===== src/rtl/lane_runner_pkg.sv =====
// Shared types, default geometry and lane-centre helper for the lane runner.
package lane_runner_pkg;

  typedef enum logic [1:0] {GROUND, RISE, FALL, SLIDE} vstate_t;

  localparam int unsigned NUM_LANES_DEF  = 3;
  localparam int unsigned LANE0_X_DEF    = 144;
  localparam int unsigned LANE_PITCH_DEF = 256;
  localparam int unsigned SHIFT_STEP_DEF = 32;
  localparam int unsigned QUEUE_DEPTH_DEF = 2;
  localparam int unsigned JUMP_HALF_DEF  = 12;
  localparam int unsigned JUMP_STEP_DEF  = 6;
  localparam int unsigned CLEAR_H_DEF    = 35;
  localparam int unsigned SLIDE_MIN_DEF  = 8;
  localparam int unsigned FEET_Y_DEF     = 480;
  localparam int unsigned PLAYER_W_DEF   = 40;
  localparam int unsigned PLAYER_H_DEF   = 50;
  localparam int unsigned SLIDE_H_DEF    = 25;
  localparam int unsigned HEAD_H_DEF     = 12;

  function automatic logic [9:0] lane_x(input int unsigned lane,
                                        input int unsigned lane0,
                                        input int unsigned pitch);
    return 10'(lane0 + lane * pitch);
  endfunction

endpackage


===== src/rtl/lane_runner_cmd_fifo.sv =====
// Depth x 1-bit command FIFO; pushes when full and pops when empty are ignored.
module cmd_fifo #(
  parameter int unsigned DEPTH = 2
) (
  input  logic clock,
  input  logic reset_n,
  input  logic push,
  input  logic din,
  input  logic pop,
  output logic dout,
  output logic full,
  output logic empty
);

  localparam int unsigned PW  = (DEPTH > 1) ? $clog2(DEPTH) : 1;
  localparam int unsigned CTW = $clog2(DEPTH + 1);

  logic [DEPTH-1:0] mem;
  logic [PW-1:0]    rd_ptr, wr_ptr;
  logic [CTW-1:0]   count;
  logic             do_push, do_pop;

  function automatic logic [PW-1:0] ptr_inc(input logic [PW-1:0] p);
    return (p == PW'(DEPTH - 1)) ? '0 : p + PW'(1);
  endfunction

  assign full    = (count == CTW'(DEPTH));
  assign empty   = (count == '0);
  assign dout    = mem[rd_ptr];
  assign do_push = push & ~full;
  assign do_pop  = pop & ~empty;

  always_ff @(posedge clock or negedge reset_n) begin
    if (!reset_n) begin
      mem    <= '0;
      rd_ptr <= '0;
      wr_ptr <= '0;
      count  <= '0;
    end else begin
      if (do_push) begin
        mem[wr_ptr] <= din;
        wr_ptr      <= ptr_inc(wr_ptr);
      end
      if (do_pop) rd_ptr <= ptr_inc(rd_ptr);
      case ({do_push, do_pop})
        2'b10:   count <= count + CTW'(1);
        2'b01:   count <= count - CTW'(1);
        default: count <= count;
      endcase
    end
  end

endmodule


===== src/rtl/lane_runner.sv =====
// Multi-lane runner controller: queued lateral shifts, jump/slide vertical FSM, sprite pixels.
// Optional mid-air second jump enabled by defining LANE_RUNNER_DOUBLE_JUMP_EN.
module lane_runner
  import lane_runner_pkg::*;
#(
  parameter int unsigned NUM_LANES   = NUM_LANES_DEF,
  parameter int unsigned LANE0_X     = LANE0_X_DEF,
  parameter int unsigned LANE_PITCH  = LANE_PITCH_DEF,
  parameter int unsigned SHIFT_STEP  = SHIFT_STEP_DEF,
  parameter int unsigned QUEUE_DEPTH = QUEUE_DEPTH_DEF,
  parameter int unsigned JUMP_HALF   = JUMP_HALF_DEF,
  parameter int unsigned JUMP_STEP   = JUMP_STEP_DEF,
  parameter int unsigned CLEAR_H     = CLEAR_H_DEF,
  parameter int unsigned SLIDE_MIN   = SLIDE_MIN_DEF,
  parameter int unsigned FEET_Y      = FEET_Y_DEF,
  parameter int unsigned PLAYER_W    = PLAYER_W_DEF,
  parameter int unsigned PLAYER_H    = PLAYER_H_DEF,
  parameter int unsigned SLIDE_H     = SLIDE_H_DEF,
  parameter int unsigned HEAD_H      = HEAD_H_DEF
) (
  input  logic                         clock,
  input  logic                         reset_n,
  input  logic                         frame_done,
  input  logic                         game_active,
  input  logic                         move_left_pulse,
  input  logic                         move_right_pulse,
  input  logic                         jump_pulse,
  input  logic                         slide_hold,
  input  logic [9:0]                   row,
  input  logic [9:0]                   col,
  output logic [$clog2(NUM_LANES)-1:0] lane,
  output logic [9:0]                   player_x,
  output logic [9:0]                   player_y,
  output logic                         player_active,
  output logic                         player_head_active,
  output logic                         is_jumping,
  output logic                         is_sliding,
  output logic                         is_shifting,
  output logic                         jump_clear,
  output logic                         slide_clear
);

  localparam int unsigned LW = $clog2(NUM_LANES);
  localparam int unsigned CW = $clog2(JUMP_HALF + 1);
  localparam int unsigned SW = (SLIDE_MIN > 1) ? $clog2(SLIDE_MIN) : 1;
  localparam logic [LW-1:0] LANE_RST = LW'(NUM_LANES / 2);
  localparam logic [LW-1:0] LANE_MAX = LW'(NUM_LANES - 1);
  localparam logic [9:0]    XSTEP    = 10'(SHIFT_STEP);
  localparam logic [9:0]    YSTEP    = 10'(JUMP_STEP);

  logic tick;
  assign tick = frame_done & game_active;

  // ---------------- lateral: command queue and shifting ----------------
  logic          fifo_push, fifo_pop, fifo_dout, fifo_full, fifo_empty;
  logic          cmd_ok;
  logic [LW-1:0] next_lane;
  logic [9:0]    target_x;

  assign fifo_push = (move_left_pulse ^ move_right_pulse) & ~fifo_full;

  cmd_fifo #(.DEPTH(QUEUE_DEPTH)) u_cmd_fifo (
    .clock   (clock),
    .reset_n (reset_n),
    .push    (fifo_push),
    .din     (move_right_pulse),
    .pop     (fifo_pop),
    .dout    (fifo_dout),
    .full    (fifo_full),
    .empty   (fifo_empty)
  );

  assign target_x    = lane_x({{(32-LW){1'b0}}, lane}, LANE0_X, LANE_PITCH);
  assign is_shifting = (player_x != target_x);
  assign fifo_pop    = tick & ~is_shifting & ~fifo_empty;
  assign cmd_ok      = fifo_dout ? (lane != LANE_MAX) : (lane != '0);
  assign next_lane   = fifo_dout ? lane + LW'(1) : lane - LW'(1);

  always_ff @(posedge clock or negedge reset_n) begin
    if (!reset_n) begin
      lane     <= LANE_RST;
      player_x <= lane_x(NUM_LANES / 2, LANE0_X, LANE_PITCH);
    end else if (tick) begin
      // Out-of-range commands are popped but leave lane and x untouched.
      if (fifo_pop && cmd_ok) begin
        lane     <= next_lane;
        player_x <= fifo_dout ? player_x + XSTEP : player_x - XSTEP;
      end else if (is_shifting) begin
        player_x <= (player_x < target_x) ? player_x + XSTEP : player_x - XSTEP;
      end
    end
  end

  // ---------------- vertical: jump latch and pose FSM ----------------
  logic jump_latch;

  always_ff @(posedge clock or negedge reset_n) begin
    if (!reset_n)        jump_latch <= 1'b0;
    else if (jump_pulse) jump_latch <= 1'b1;
    else if (frame_done) jump_latch <= 1'b0;
  end

  vstate_t       state, state_n;
  logic [CW-1:0] cnt, cnt_n;
  logic [SW-1:0] scnt, scnt_n;
  logic [9:0]    offset, offset_n;
`ifdef LANE_RUNNER_DOUBLE_JUMP_EN
  logic          air_used, air_used_n;
`endif

  always_ff @(posedge clock or negedge reset_n) begin
    if (!reset_n) begin
      state    <= GROUND;
      cnt      <= '0;
      scnt     <= '0;
      offset   <= '0;
`ifdef LANE_RUNNER_DOUBLE_JUMP_EN
      air_used <= 1'b0;
`endif
    end else begin
      state    <= state_n;
      cnt      <= cnt_n;
      scnt     <= scnt_n;
      offset   <= offset_n;
`ifdef LANE_RUNNER_DOUBLE_JUMP_EN
      air_used <= air_used_n;
`endif
    end
  end

  always_comb begin
    state_n    = state;
    cnt_n      = cnt;
    scnt_n     = scnt;
    offset_n   = offset;
`ifdef LANE_RUNNER_DOUBLE_JUMP_EN
    air_used_n = air_used;
`endif
    if (tick) begin
      unique case (state)
        GROUND: begin
`ifdef LANE_RUNNER_DOUBLE_JUMP_EN
          air_used_n = 1'b0;
`endif
          if (jump_latch) begin
            state_n = RISE;
            cnt_n   = CW'(JUMP_HALF);
          end else if (slide_hold) begin
            state_n = SLIDE;
            scnt_n  = SW'(SLIDE_MIN - 1);
          end
        end
        RISE: begin
          offset_n = offset + YSTEP;
          if (cnt == CW'(1)) begin
            state_n = FALL;
            cnt_n   = CW'(JUMP_HALF);
          end else begin
            cnt_n = cnt - CW'(1);
          end
        end
        FALL: begin
`ifdef LANE_RUNNER_DOUBLE_JUMP_EN
          if (jump_latch && !air_used) begin
            state_n    = RISE;
            cnt_n      = CW'(JUMP_HALF);
            air_used_n = 1'b1;
          end else
`endif
          begin
            offset_n = (offset > YSTEP) ? offset - YSTEP : '0;
            if (cnt == CW'(1)) begin
              state_n  = GROUND;
              offset_n = '0;
            end else begin
              cnt_n = cnt - CW'(1);
            end
          end
        end
        SLIDE: begin
          if (scnt == '0 && !slide_hold) state_n = GROUND;
          else if (scnt != '0)           scnt_n  = scnt - SW'(1);
        end
      endcase
    end
  end

  assign is_jumping  = (state == RISE) || (state == FALL);
  assign is_sliding  = (state == SLIDE);
  assign slide_clear = is_sliding;
  assign jump_clear  = (offset >= 10'(CLEAR_H));
  assign player_y    = 10'(FEET_Y) - offset;

  // ---------------- sprite pixel windows ----------------
  logic [10:0] col_w, row_w, x_w, y_w, half_w, h_w, head_w;
  logic        in_x, in_y, in_head;

  assign col_w  = {1'b0, col};
  assign row_w  = {1'b0, row};
  assign x_w    = {1'b0, player_x};
  assign y_w    = {1'b0, player_y};
  assign half_w = 11'(PLAYER_W / 2);
  assign h_w    = is_sliding ? 11'(SLIDE_H) : 11'(PLAYER_H);
  assign head_w = 11'(HEAD_H);

  // Windows are compared with the offsets moved to the pixel side to avoid underflow.
  assign in_x    = (col_w + half_w >= x_w) && (col_w < x_w + half_w);
  assign in_y    = (row_w + h_w >= y_w) && (row_w < y_w);
  assign in_head = (row_w + h_w >= y_w) && (row_w + h_w < y_w + head_w);

  assign player_active      = game_active & in_x & in_y;
  assign player_head_active = game_active & in_x & in_y & in_head;

endmodule


===== config.mk =====
export PLATFORM = asap7
export DESIGN_NAME = lane_runner
export DESIGN_NICKNAME = d
export VERILOG_FILES = /design/src/rtl/lane_runner_pkg.sv /design/src/rtl/lane_runner_cmd_fifo.sv /design/src/rtl/lane_runner.sv
export SDC_FILE = /design/constraint.sdc
export NUM_CORES = 1
export LEC_CHECK = 0
export ABC_AREA = 1
export BUFFER_PORTS_ARGS = -buffer_cell BUFx4_ASAP7_75t_R
export CAP_MARGIN = 15
export CORE_UTILIZATION = 45
export CORNER = TC
export DETAILED_ROUTE_END_ITERATION = 6
export MAX_ROUTING_LAYER = M5
export PLACE_DENSITY = 0.62
export SLEW_MARGIN = 20
export SYNTH_ARGS = -nofsm -noshare
export SYNTH_HDL_FRONTEND = slang
export SYNTH_HIERARCHICAL = 1
export SYNTH_MINIMUM_KEEP_SIZE = 0
export SYNTH_SLANG_ARGS = --single-unit

===== constraint.sdc =====
# times in ps, capacitances in fF
create_clock -name clock -period 1130 [get_ports clock]
set_clock_uncertainty 5 [all_clocks]
set_input_delay 226 -clock clock [delete_from_list [all_inputs] [get_ports clock]]
set_output_delay 226 -clock clock [all_outputs]
set_load 2 [all_outputs]

==> results by group, run 1 <==
Outcome
  • Outcome: complete, no violations

Worst hold path
  • Hold Path Class: reg2reg

Synthesis
  • Seq cells post-synth: 32
  • Netlist cell types: 40
  • Syn Area/Cell: 0.115 um2
  • Post-Synthesis Cells: 502
  • Seq/Total Area, Yosys: 0.210
  • Ys Warns: 33
  • Netlist Area Pre-Place: 57.9 um2

Global routing
  • Remaining global-route overflow: 0
  • Largest net degree at the start of global routing: 33
  • Vias in the first global route: 3976
  • First-pass GRT wire length: 1790 um
  • GRT Total Usage: 0.0977

Clock tree
  • Sink Count: 32
  • CTS H-tree depth: 2
  • Hold Buf Count CTS: 0
  • Root Buffer: BUFx4
  • Maximum root-to-sink buffer count: 2
  • CTS buffer count: 5
  • Post-CTS Setup Bufs: 0
  • Worst-path clk slew: 21 ps
  • Worst-Skew Late Latency: 55 ps
  • TritonCTS clock tree: done
  • Gates resized, CTS repair: 0

Timing
  • Max Clock Freq: 1.28 GHz
  • Setup violators final: 0
  • Tmin final: 781 ps
  • Tcrit/Tclk final: 0.691
  • Worst-Margin Slew: 115 ps
  • Setup TNS: 0 ps
  • Final WS setup: 349 ps
  • Slew Limit Headroom: 0.641
  • Final Hold Violating Endpoints: 0
  • Final Slew Violations: 0
  • RSZ-0062 raised after global routing: false

Finish
  • Nets: 602
  • Fraction of layout cells with a size suffix above 1: 0.283
  • Fin util: 0.524
  • Antenna fix cells: 0
  • Area Overhead vs Synth: 13.2%
  • Finished Cell Area: 65.5 um2
  • Fill count: 724

Setup path
  • Worst R2R End: offset[2]
  • Reg2Reg Launch Point: state[0]
  • Worst Setup Path Type: in2out
  • Crit path to: player_head_active
  • Setup crit start: row[5]
  • Worst Reg2Reg Path Length in Cells: 9
  • Setup crit start kind: input port
  • Worst path arrival time: 550 ps
  • CP Capture Type: output port
  • Worst path required time: 899 ps
  • CP max FO: 6
  • R2r setup slk: 744 ps

Routing
  • DRT Wirelength: 1050 um
  • Vias post-DR: 4140
  • Vias per cell: 6.30
  • DRC viols: 0
  • ANT nets after route: 0
  • Post-DR wirelength/cell: 1.59 um
  • Iter 0 DRT Violations: 52
  • Drt pass-1 iters: 2

Floorplanning
  • Rows: 41
  • IO Pins: 57
  • Area of the die: 178 um2
  • Core area: 125 um2
  • DIE WIDTH: 13.3 um
  • DIE HEIGHT: 13.3 um
  • Starting Density: 0.463

Placed design
  • Hpwl dp: 883 um
  • Pre-CTS WS: 347 ps
  • Placed cell areas: 64.7 um2
  • IO buf count: 48
  • Routability congestion estimate: 0.587

Power and ir drop
  • PwrDens: 6570 nW/um2
  • VDD IR-drop max: 3.24 mV
  • Leakage power: 46.0 nW

Run
  • Max-Cap Viols: 0
==> where the power goes <==
part,leakage [nW],internal [mW],switching (mW)
Clock,1.01,0.0122,0.0119
Combinational,39.3,0.146,0.176
Sequential,5.70,0.0558,0.0282
Total,46.0,0.214,0.217
==> worst min path at each step <==
stage / from / slack (ps) / cells past startpoint / endpoint
floorplan: jump_latch / 49 / 1 / jump_latch
global placement: jump_latch / 51 / 1 / jump_latch
detailed placement: jump_latch / 52 / 1 / jump_latch
CTS: jump_latch / 52 / 1 / jump_latch
global route: jump_latch / 53 / 1 / jump_latch
finish: jump_latch / 51 / 1 / jump_latch
==> per-stage QoR <==
stage	hold slack (ps)	total power [mW]	std cells
4_1_cts	51.6	0.433	657
3_3_place_gp	51.3	0.405	649
6_report	51.1	0.430	657
5_1_grt	53.1	0.451	657
2_1_floorplan	49.5	0.370	537
3_5_place_dp	52.2	0.408	649
==> metal layers <==
metal	vias up	wire [um]	track usage
M7	-	0	-
M6	0	0	-
M5	0	37	0.0216
M4	42	40	0.0128
M3	142	519	0.153
M2	2256	447	0.177
M1	1700	-	-
==> cell usage in the layout (no fill, tap or decap), types with 27 or more instances in the layout <==
cell type	n
AO21x1	27
AOI21x1	28
BUFx4	53
DFFASRHQNx1	32
INVx1	81
NAND2x1	56
NOR2x1	51
OAI21x1	39
TIEHIx1	33
XOR2x2	34
==> synth_stat cells (all sizes together) <==
cell type	n	share of area
AND2	13	0.020
AND3	16	0.024
AND4	2	0.0035
AO21	27	0.041
AO22	3	0.0068
AO221	5	0.013
AOI21	28	0.056
AOI22	5	0.013
BUF	18	0.035
DFFASRHQN	32	0.21
INV	93	0.075
MAJ	2	0.0045
NAND2	64	0.10
NAND3	5	0.014
NOR2	61	0.10
NOR3	3	0.0083
OA21	17	0.030
OA211	1	0.0020
OA22	3	0.0076
OAI21	39	0.079
OAI22	4	0.010
OR2	2	0.0035
OR3	14	0.021
OR4	2	0.0035
TIEHI	2	0.0015
TIELO	1	0.00076
XNOR2	4	0.011
XOR2	36	0.10
==> layout make-up <==
class | instances | area [um2] | area share
Clock inverter | 1 | 0.0875 | 0.00134
Inverter | 93 | 4.33 | 0.0661
Tie cell | 38 | 1.66 | 0.0254
Multi-Input combinational cell | 356 | 39.3 | 0.599
Timing Repair Buffer | 48 | 4.90 | 0.0748
Clock buffer | 7 | 0.758 | 0.0116
Tap cell | 82 | 2.39 | 0.0365
Sequential cell | 32 | 12.1 | 0.185
==> critical path, cell delays in order <==
cell and delay [ps]:
BUFx4 25, INVx1 27, NOR3x1 24, OAI21x1 26
NOR3x1 24, OAI21x1 46, NAND2x2 25, OAI21x1 23
NOR2x1 15, NAND2x1 13, OAI21x1 15, NAND2x2 18
NOR2x2 10, BUFx4 28
==> cell families (layout without fill, tap and decap cells) <==
logic type | Yosys count | after routing | share of synthesized area
other cells | 3 | 38 | 0.00227
xor+xnor | 40 | 40 | 0.111
fa+ha+maj | 2 | 2 | 0.00453
flops | 32 | 32 | 0.210
compound gates | 132 | 132 | 0.258
simple gates | 182 | 182 | 0.305
buf+inv | 111 | 149 | 0.110
==> flip-flops by register name (all words and copies together) (netlist names) <==
| register | count |
|---|---|
| offset | 9 |
| player_x | 5 |
| cnt | 4 |
| scnt | 3 |
| lane | 2 |
| state | 2 |
| u_cmd_fifo/count | 2 |
| u_cmd_fifo/mem | 2 |
| jump_latch | 1 |
| u_cmd_fifo/rd_ptr | 1 |
| u_cmd_fifo/wr_ptr | 1 |
Power figures use the tool's default switching activity.
==> run 2: changes to the inputs <==
Settings changed: ABC_AREA 1 to 0, PLACE_DENSITY 0.62 to 0.65.
Clock period 1130 ps to 669 ps, I/O delays scaled along.
==> results by group, run 2 <==
Synthesis
  • Netlist cell types: 44 (was 40)
  • Seq cells post-synth: 32 (unchanged)
  • Top post-synthesis cells by area: DFFASRHQNx1 22%, XNOR2x2 8.9%, OA21x2 6.2%, AO21x1 5.9%, INVx1 5.2% (was DFFASRHQNx1 21%, XOR2x2 9.4%, NAND2x1 8.5%, OAI21x1 7.9%, NOR2x1 7.7%)
  • Post-Synthesis Cells: 481 (was 502)
  • Commonest cells post-synth: 66 x INVx1, 38 x AO21x1, 34 x OA21x2 (was 81 x INVx1, 56 x NAND2x1, 51 x NOR2x1)
  • Syn Area/Cell: 0.116 um2 (was 0.115 um2)
  • Post-synthesis async set-or-reset flop share: 1.00 (unchanged)
  • Ys flop type: DFFASRHQNx1 (unchanged)
  • Seq/Total Area, Yosys: 0.216 (was 0.210)
  • Post-synth top area share: 0.216 (was 0.210)
  • Cell taking the most area after synthesis: DFFASRHQNx1 (unchanged)
  • Dominant cell by count in the synthesized netlist: INVx1 (unchanged)
  • Netlist Area Pre-Place: 56.0 um2 (was 57.9 um2)
  • Ys Warns: 33 (unchanged)

Setup path
  • Worst Setup Path Type: reg2out (was in2out)
  • Worst path required time: 530 ps (was 899 ps)
  • CP Capture Type: output port (unchanged)
  • Worst path arrival time: 480 ps (was 550 ps)
  • CP max FO: 12 (was 6)
  • Setup crit start kind: flop (was input port)

Finish
  • Nets: 574 (was 602)
  • Biggest register: offset (unchanged)
  • Area Overhead vs Synth: 13.8% (was 13.2%)
  • Top Registers: offset: 9 flops, player_x: 5 flops, cnt: 4 flops (unchanged)
  • Max reg flops: 9 (unchanged)
  • Fill count: 703 (was 724)
  • Fraction of layout cells with a size suffix above 1: 0.373 (was 0.283)
  • Leading cell type in the layout, fill and taps excluded: INVx1 (unchanged)
  • Antenna fix cells: 0 (unchanged)
  • Most frequent cells in the layout: 66 x INVx1, 53 x BUFx4, 38 x AO21x1, 34 x OA21x2, 33 x TIEHIx1 (was 81 x INVx1, 56 x NAND2x1, 53 x BUFx4, 51 x NOR2x1, 39 x OAI21x1)
  • Finished Cell Area: 63.8 um2 (was 65.5 um2)
  • Fin util: 0.518 (was 0.524)
  • Finished Layout Cells: 629 (was 657)

Power and ir drop
  • VDD IR-drop max: 4.76 mV (was 3.24 mV)
  • Sequential share of power: 0.222 (was 0.195)
  • Net Sw Frac: 0.431 (was 0.503)
  • Leakage power: 49.6 nW (was 46.0 nW)
  • Clock network fraction of design power: 0.070 (was 0.056)
  • Sw Pwr: 254 uW (was 217 uW)
  • PnR Total Power: 589 uW (was 430 uW)
  • Combinational share of power: 0.708 (was 0.749)
  • PwrDens: 9240 nW/um2 (was 6570 nW/um2)
  • P_int: 335 uW (was 214 uW)

Placed design
  • Pre-CTS WS: 51.6 ps (was 347 ps)
  • Placed Cells: 621 (was 649)
  • IO buf count: 48 (unchanged)
  • Hpwl dp: 864 um (was 883 um)
  • Placed cell areas: 62.9 um2 (was 64.7 um2)
  • Routability congestion estimate: 0.569 (was 0.587)

Timing
  • Max Clock Freq: 1.62 GHz
  • Final WS setup: 50.5 ps (was 349 ps)
  • Final Slew Violations: 0 (unchanged)
  • Final Hold Violating Endpoints: 0 (unchanged)
  • Hold Slack: 59.8 ps (was 51.1 ps)
  • Worst-Margin Slew: 94.0 ps (was 115 ps)
  • Tcrit/Tclk final: 0.925
  • Tmin final: 618 ps
  • Slew Limit Headroom: 0.706 (was 0.641)
  • Setup TNS: 0 ps (unchanged)
  • RSZ-0062 raised after global routing: false (unchanged)
  • Setup violators final: 0 (unchanged)

Clock tree
  • Worst-path clk slew: 21 ps (about the same)
  • Sink Count: 32 (unchanged)
  • Hold Buf Count CTS: 0 (unchanged)
  • Post-CTS Setup Bufs: 0 (unchanged)
  • Worst-Skew Late Latency: 55 ps (about the same)
  • Gates resized, CTS repair: 0 (unchanged)
  • Maximum root-to-sink buffer count: 2 (unchanged)
  • Root Buffer: BUFx4 (unchanged)
  • CTS buffer count: 5 (unchanged)
  • CTS H-tree depth: 2 (unchanged)
  • TritonCTS clock tree: done (unchanged)

Routing
  • ANT nets after route: 0 (unchanged)
  • DRC viols: 0 (unchanged)
  • Iter 0 DRT Violations: 102 (was 52)
  • Drt pass-1 iters: 4 (was 2)
  • Post-DR wirelength/cell: 1.69 um (was 1.59 um)
  • Vias per cell: 6.95 (was 6.30)
  • DRT Wirelength: 1060 um (was 1050 um)
  • Vias post-DR: 4371 (was 4140)

Global routing
  • Remaining global-route overflow: 0 (unchanged)
  • Vias in the first global route: 4009 (was 3976)
  • First-pass GRT wire length: 1760 um (was 1790 um)
  • GRT Total Usage: 0.0967 (was 0.0977)
  • Largest net degree at the start of global routing: 33 (unchanged)

Run
  • Max-Cap Viols: 0 (unchanged)

Floorplanning
  • Rows: 41 (unchanged)
  • DIE HEIGHT: 13.2 um (was 13.3 um)
  • Core area: 123 um2 (was 125 um2)
  • DIE WIDTH: 13.2 um (was 13.3 um)
  • IO Pins: 57 (unchanged)
  • Area of the die: 173 um2 (was 178 um2)
  • Starting Density: 0.455 (was 0.463)

Outcome
  • Outcome: complete, no violations (unchanged)

Worst hold path
  • Hold Path Class: reg2reg (unchanged)
## run 2: changes by cell type in the layout (fill, tap and decap cells not counted), moves of 11 or more
cell     delta
NOR2x1     -38
XOR2x2     -32
NAND2x1    -28
XNOR2x2    +27
OAI21x1    -22
AOI21x1    -21
OA21x2     +17
OR2x2      +17
MAJx2      +16
INVx1      -15
AND3x1     +13
OA211x2    +13
AO21x1     +11
## run 2: logic make-up (layout without fill, tap and decap cells)
group / Yosys count / after routing / share of synthesized area
xor gates and xnor gates: 35 / 35 / 0.101
buffers and inverters: 99 / 130 / 0.0986
adders and majority gates: 18 / 18 / 0.0422
AOI/OAI and AO/OA: 140 / 140 / 0.280
DFF: 32 / 32 / 0.216
and+or+nand+nor: 154 / 154 / 0.260
other: 3 / 38 / 0.00234
## run 2: layer usage
| layer | routed length, um | track usage |
|---|---|---|
| M7 | 0 | - |
| M6 | 0 | - |
| M5 | 28 | 0.0188 |
| M4 | 54 | 0.0123 |
| M3 | 552 | 0.159 |
| M2 | 426 | 0.168 |
## run 2: area by class of cell
type,instances,area [um2],area share
clock inverters,1,0.0729,0.00114
well taps,82,2.39,0.0375
tie cells,38,1.66,0.0261
flip-flops and latches,32,12.1,0.190
multi-input cells,347,38.2,0.600
repair buffers,54,5.42,0.0851
inverters,68,3.05,0.0478
clock buffers,7,0.787,0.0123
## run 2: path summary, 6_finish.rpt
check                                 start                 end  slack, ps  depth (start not counted)
worst max-delay path               state[1]  player_head_active         51                         12
worst max register to register  player_x[8]         player_x[7]        301                          9
max in group asynchronous           reset_n             lane[0]        523                          1
min in group asynchronous           reset_n           offset[2]         87                          1
worst min-delay path                 cnt[1]              cnt[1]         60                          1
worst min register to register       cnt[1]              cnt[1]         60                          1
## run 2: power by group through the flow
stage | combinational (mW) | clock, mW | sequential, mW
after floorplan | 0.373 | 0 | 0.115
after global placement | 0.415 | 0 | 0.132
after detailed placement | 0.418 | 0 | 0.132
after CTS | 0.419 | 0.0422 | 0.131
after global routing | 0.437 | 0.0440 | 0.134
final | 0.417 | 0.0412 | 0.131
## run 2: critical path: stages (launching register included)
cell and delay [ps]:
DFFASRHQNx1 57, BUFx3 32, OR2x6 37, INVx3 16, AND5x1 49, OAI21x1 18, OA211x2 48, AO22x1 34
OR4x1 43, NAND3x1 19, OR5x1 26, AOI211x1 13, BUFx4 30
==> run 3: changes to the inputs <==
Settings changed: BUFFER_PORTS_ARGS -buffer_cell BUFx4_ASAP7_75t_R to default, DONT_BUFFER_PORTS from default to 1, PLACE_DENSITY 0.65 to 0.58.
Clock period 669 ps to 570 ps, I/O delays scaled along.
==> results by group, run 3 (same netlist as run 2, synthesis figures left out) <==
Outcome
  • Outcome: complete, no violations (unchanged)

Floorplanning
  • Core area: 123 um2 (unchanged)
  • Rows: 41 (unchanged)
  • DIE HEIGHT: 13.2 um (unchanged)
  • Starting Density: 0.455 (unchanged)
  • IO Pins: 57 (unchanged)
  • Area of the die: 173 um2 (unchanged)
  • DIE WIDTH: 13.2 um (unchanged)

Setup path
  • R2r setup slk: 190 ps (was 301 ps)
  • CP max stage delay: 69 ps (was 57 ps)
  • Worst Setup Path Type: reg2out (unchanged)
  • Slowest CP cell: DFFASRHQNx1 (unchanged)
  • Setup crit start: state[0] (was state[1])
  • Setup crit start kind: flop (unchanged)
  • Worst path required time: 451 ps (was 530 ps)
  • CP max FO: 7 (was 12)
  • Worst Reg2Reg Path Length in Cells: 8 (was 9)
  • Worst R2R End: player_x[7] (unchanged)
  • Critical Path, Cell by Cell: OR2x6 -> BUFx6f -> OR4x1 -> OA211x2 -> MAJx2 -> MAJx2 -> OA211x2 -> OR5x1 -> AOI211x1 (was BUFx3 -> OR2x6 -> INVx3 -> AND5x1 -> OAI21x1 -> OA211x2 -> AO22x1 -> OR4x1 -> NAND3x1 -> OR5x1 -> AOI211x1 -> BUFx4)
  • CP Capture Type: output port (unchanged)
  • Reg2Reg Launch Point: player_x[7] (was player_x[8])
  • Crit path to: player_head_active (unchanged)
  • Worst path arrival time: 440 ps (was 480 ps)

Run
  • Max-Cap Viols: 0 (unchanged)

Global routing
  • GRT Total Usage: 0.0964 (was 0.0967)
  • Remaining global-route overflow: 0 (unchanged)
  • Largest net degree at the start of global routing: 33 (unchanged)
  • First-pass GRT wire length: 1720 um (was 1760 um)
  • Vias in the first global route: 3723 (was 4009)

Finish
  • Biggest register: offset (unchanged)
  • Area Overhead vs Synth: 7.36% (was 13.8%)
  • Fill count: 701 (was 703)
  • Most frequent cells in the layout: 66 x INVx1, 38 x AO21x1, 34 x OA21x2, 33 x TIEHIx1, 32 x DFFASRHQNx1 (was 66 x INVx1, 53 x BUFx4, 38 x AO21x1, 34 x OA21x2, 33 x TIEHIx1)
  • Storage element area: 12.1 um2 (unchanged)
  • Multi-input gate area: 38.5 um2 (was 38.2 um2)
  • Nets: 536 (was 574)
  • Antenna fix cells: 0 (unchanged)
  • Top Registers: offset: 9 flops, player_x: 5 flops, cnt: 4 flops (unchanged)
  • Max reg flops: 9 (unchanged)
  • Leading cell type in the layout, fill and taps excluded: INVx1 (unchanged)
  • Fraction of layout cells with a size suffix above 1: 0.334 (was 0.373)

Timing
  • Tmin final: 559 ps
  • RSZ-0062 raised after global routing: false (unchanged)
  • Setup TNS: 0 ps (unchanged)
  • Worst-Margin Slew: 84.0 ps (was 94.0 ps)
  • Setup violators final: 0 (unchanged)
  • Slew Limit Headroom: 0.738 (was 0.706)
  • Tcrit/Tclk final: 0.980
  • Final Hold Violating Endpoints: 0 (unchanged)
  • Max Clock Freq: 1.79 GHz
  • Final Slew Violations: 0 (unchanged)

Clock tree
  • CTS H-tree depth: 2 (unchanged)
  • Sink Count: 32 (unchanged)
  • CTS buffer count: 5 (unchanged)
  • Hold Buf Count CTS: 0 (unchanged)
  • TritonCTS clock tree: done (unchanged)
  • Worst-Skew Late Latency: 55 ps (about the same)
  • Maximum root-to-sink buffer count: 2 (unchanged)
  • Root Buffer: BUFx4 (unchanged)
  • Worst-path clk slew: 21 ps (about the same)

Routing
  • Vias per cell: 7.03 (was 6.95)
  • DRT Wirelength: 1070 um (was 1060 um)
  • Drt pass-1 iters: 4 (unchanged)
  • Post-DR wirelength/cell: 1.81 um (was 1.69 um)
  • ANT nets after route: 0 (unchanged)
  • Vias post-DR: 4157 (was 4371)
  • DRC viols: 0 (unchanged)
  • Iter 0 DRT Violations: 72 (was 102)

Power and ir drop
  • PnR Total Power: 661 uW (was 589 uW)
  • Leakage power: 44.9 nW (was 49.6 nW)
  • PwrDens: 11000 nW/um2 (was 9240 nW/um2)
  • VDD IR-drop max: 5.30 mV (was 4.76 mV)

Worst hold path
  • Hold Path Class: in2async (was reg2reg)

Placed design
  • IO buf count: 0 (was 48)
  • Routability congestion estimate: 0.561 (was 0.569)
  • Hpwl dp: 862 um (was 864 um)
[run 3: worst min path at each step]
stage | from | end | slack [ps] | cells past startpoint
after floorplan | cnt[1] | cnt[1] | 56 | 1
after global placement | cnt[1] | cnt[1] | 59 | 1
after detailed placement | cnt[1] | cnt[1] | 60 | 1
after CTS | reset_n | cnt[0] | 26 | 0
after global routing | reset_n | offset[1] | 26 | 0
final | reset_n | offset[4] | 29 | 0
[run 3: critical path: cells and delay by family (launching register included)]
family	cells	cell delay, ps
AO/OA/AOI/OAI	3	105
buffers and inverters	1	21
adder cells (fa/ha/maj)	2	60
flip-flops	1	69
AND/OR/NAND/NOR	3	127
[run 3: cell type report]
cell class                      count  area share
Sequential cell                    32       0.202
Multi-Input combinational cell    347       0.639
Clock inverter                      1     0.00121
Timing Repair Buffer               16      0.0262
Clock buffer                        7      0.0131
Inverter                           68      0.0511
Tie cell                           38      0.0276
Tap cell                           82      0.0397
[run 3: through the flow]
step / instances / hold WS, ps / instance area (um2) / setup WS, ps / utilization
2_1_floorplan: 516 / 55.6 / 57.6 / 44.6 / -
3_3_place_gp: 577 / 59.1 / 58.3 / 39.1 / 0.474
3_5_place_dp: 577 / 59.8 / 58.3 / 37.6 / 0.474
4_1_cts: 585 / 26.1 / 59.2 / 1.54 / 0.481
5_1_grt: 591 / 25.7 / 60.2 / 0.250 / 0.489
6_report: 591 / 29.0 / 60.2 / 11.3 / 0.489
[run 3: layer usage]
metal,routed length (um),GRT usage,part of all wire
M4,85,0.0218,0.079
M2,423,0.168,0.39
M6,0,-,0
M5,33,0.0186,0.031
M7,0,-,0
M3,528,0.151,0.49
[run 3: report_power, final]
part,switching (mW),leakage (nW),internal [mW],total (mW)
Sequential,0.0392,5.71,0.107,0.146
Combinational,0.227,38.1,0.239,0.466
Clock,0.0232,1.05,0.0256,0.0487
Total,0.290,44.9,0.371,0.661
[run 3: what timing repair did]
| item | in CTS | in global routing |
|---|---|---|
| resized for setup | 1 | 10 |
| pin swaps | 1 | 5 |
| setup buffers | 0 | 6 |
| endpoints found under the setup margin | 1 | 2 |
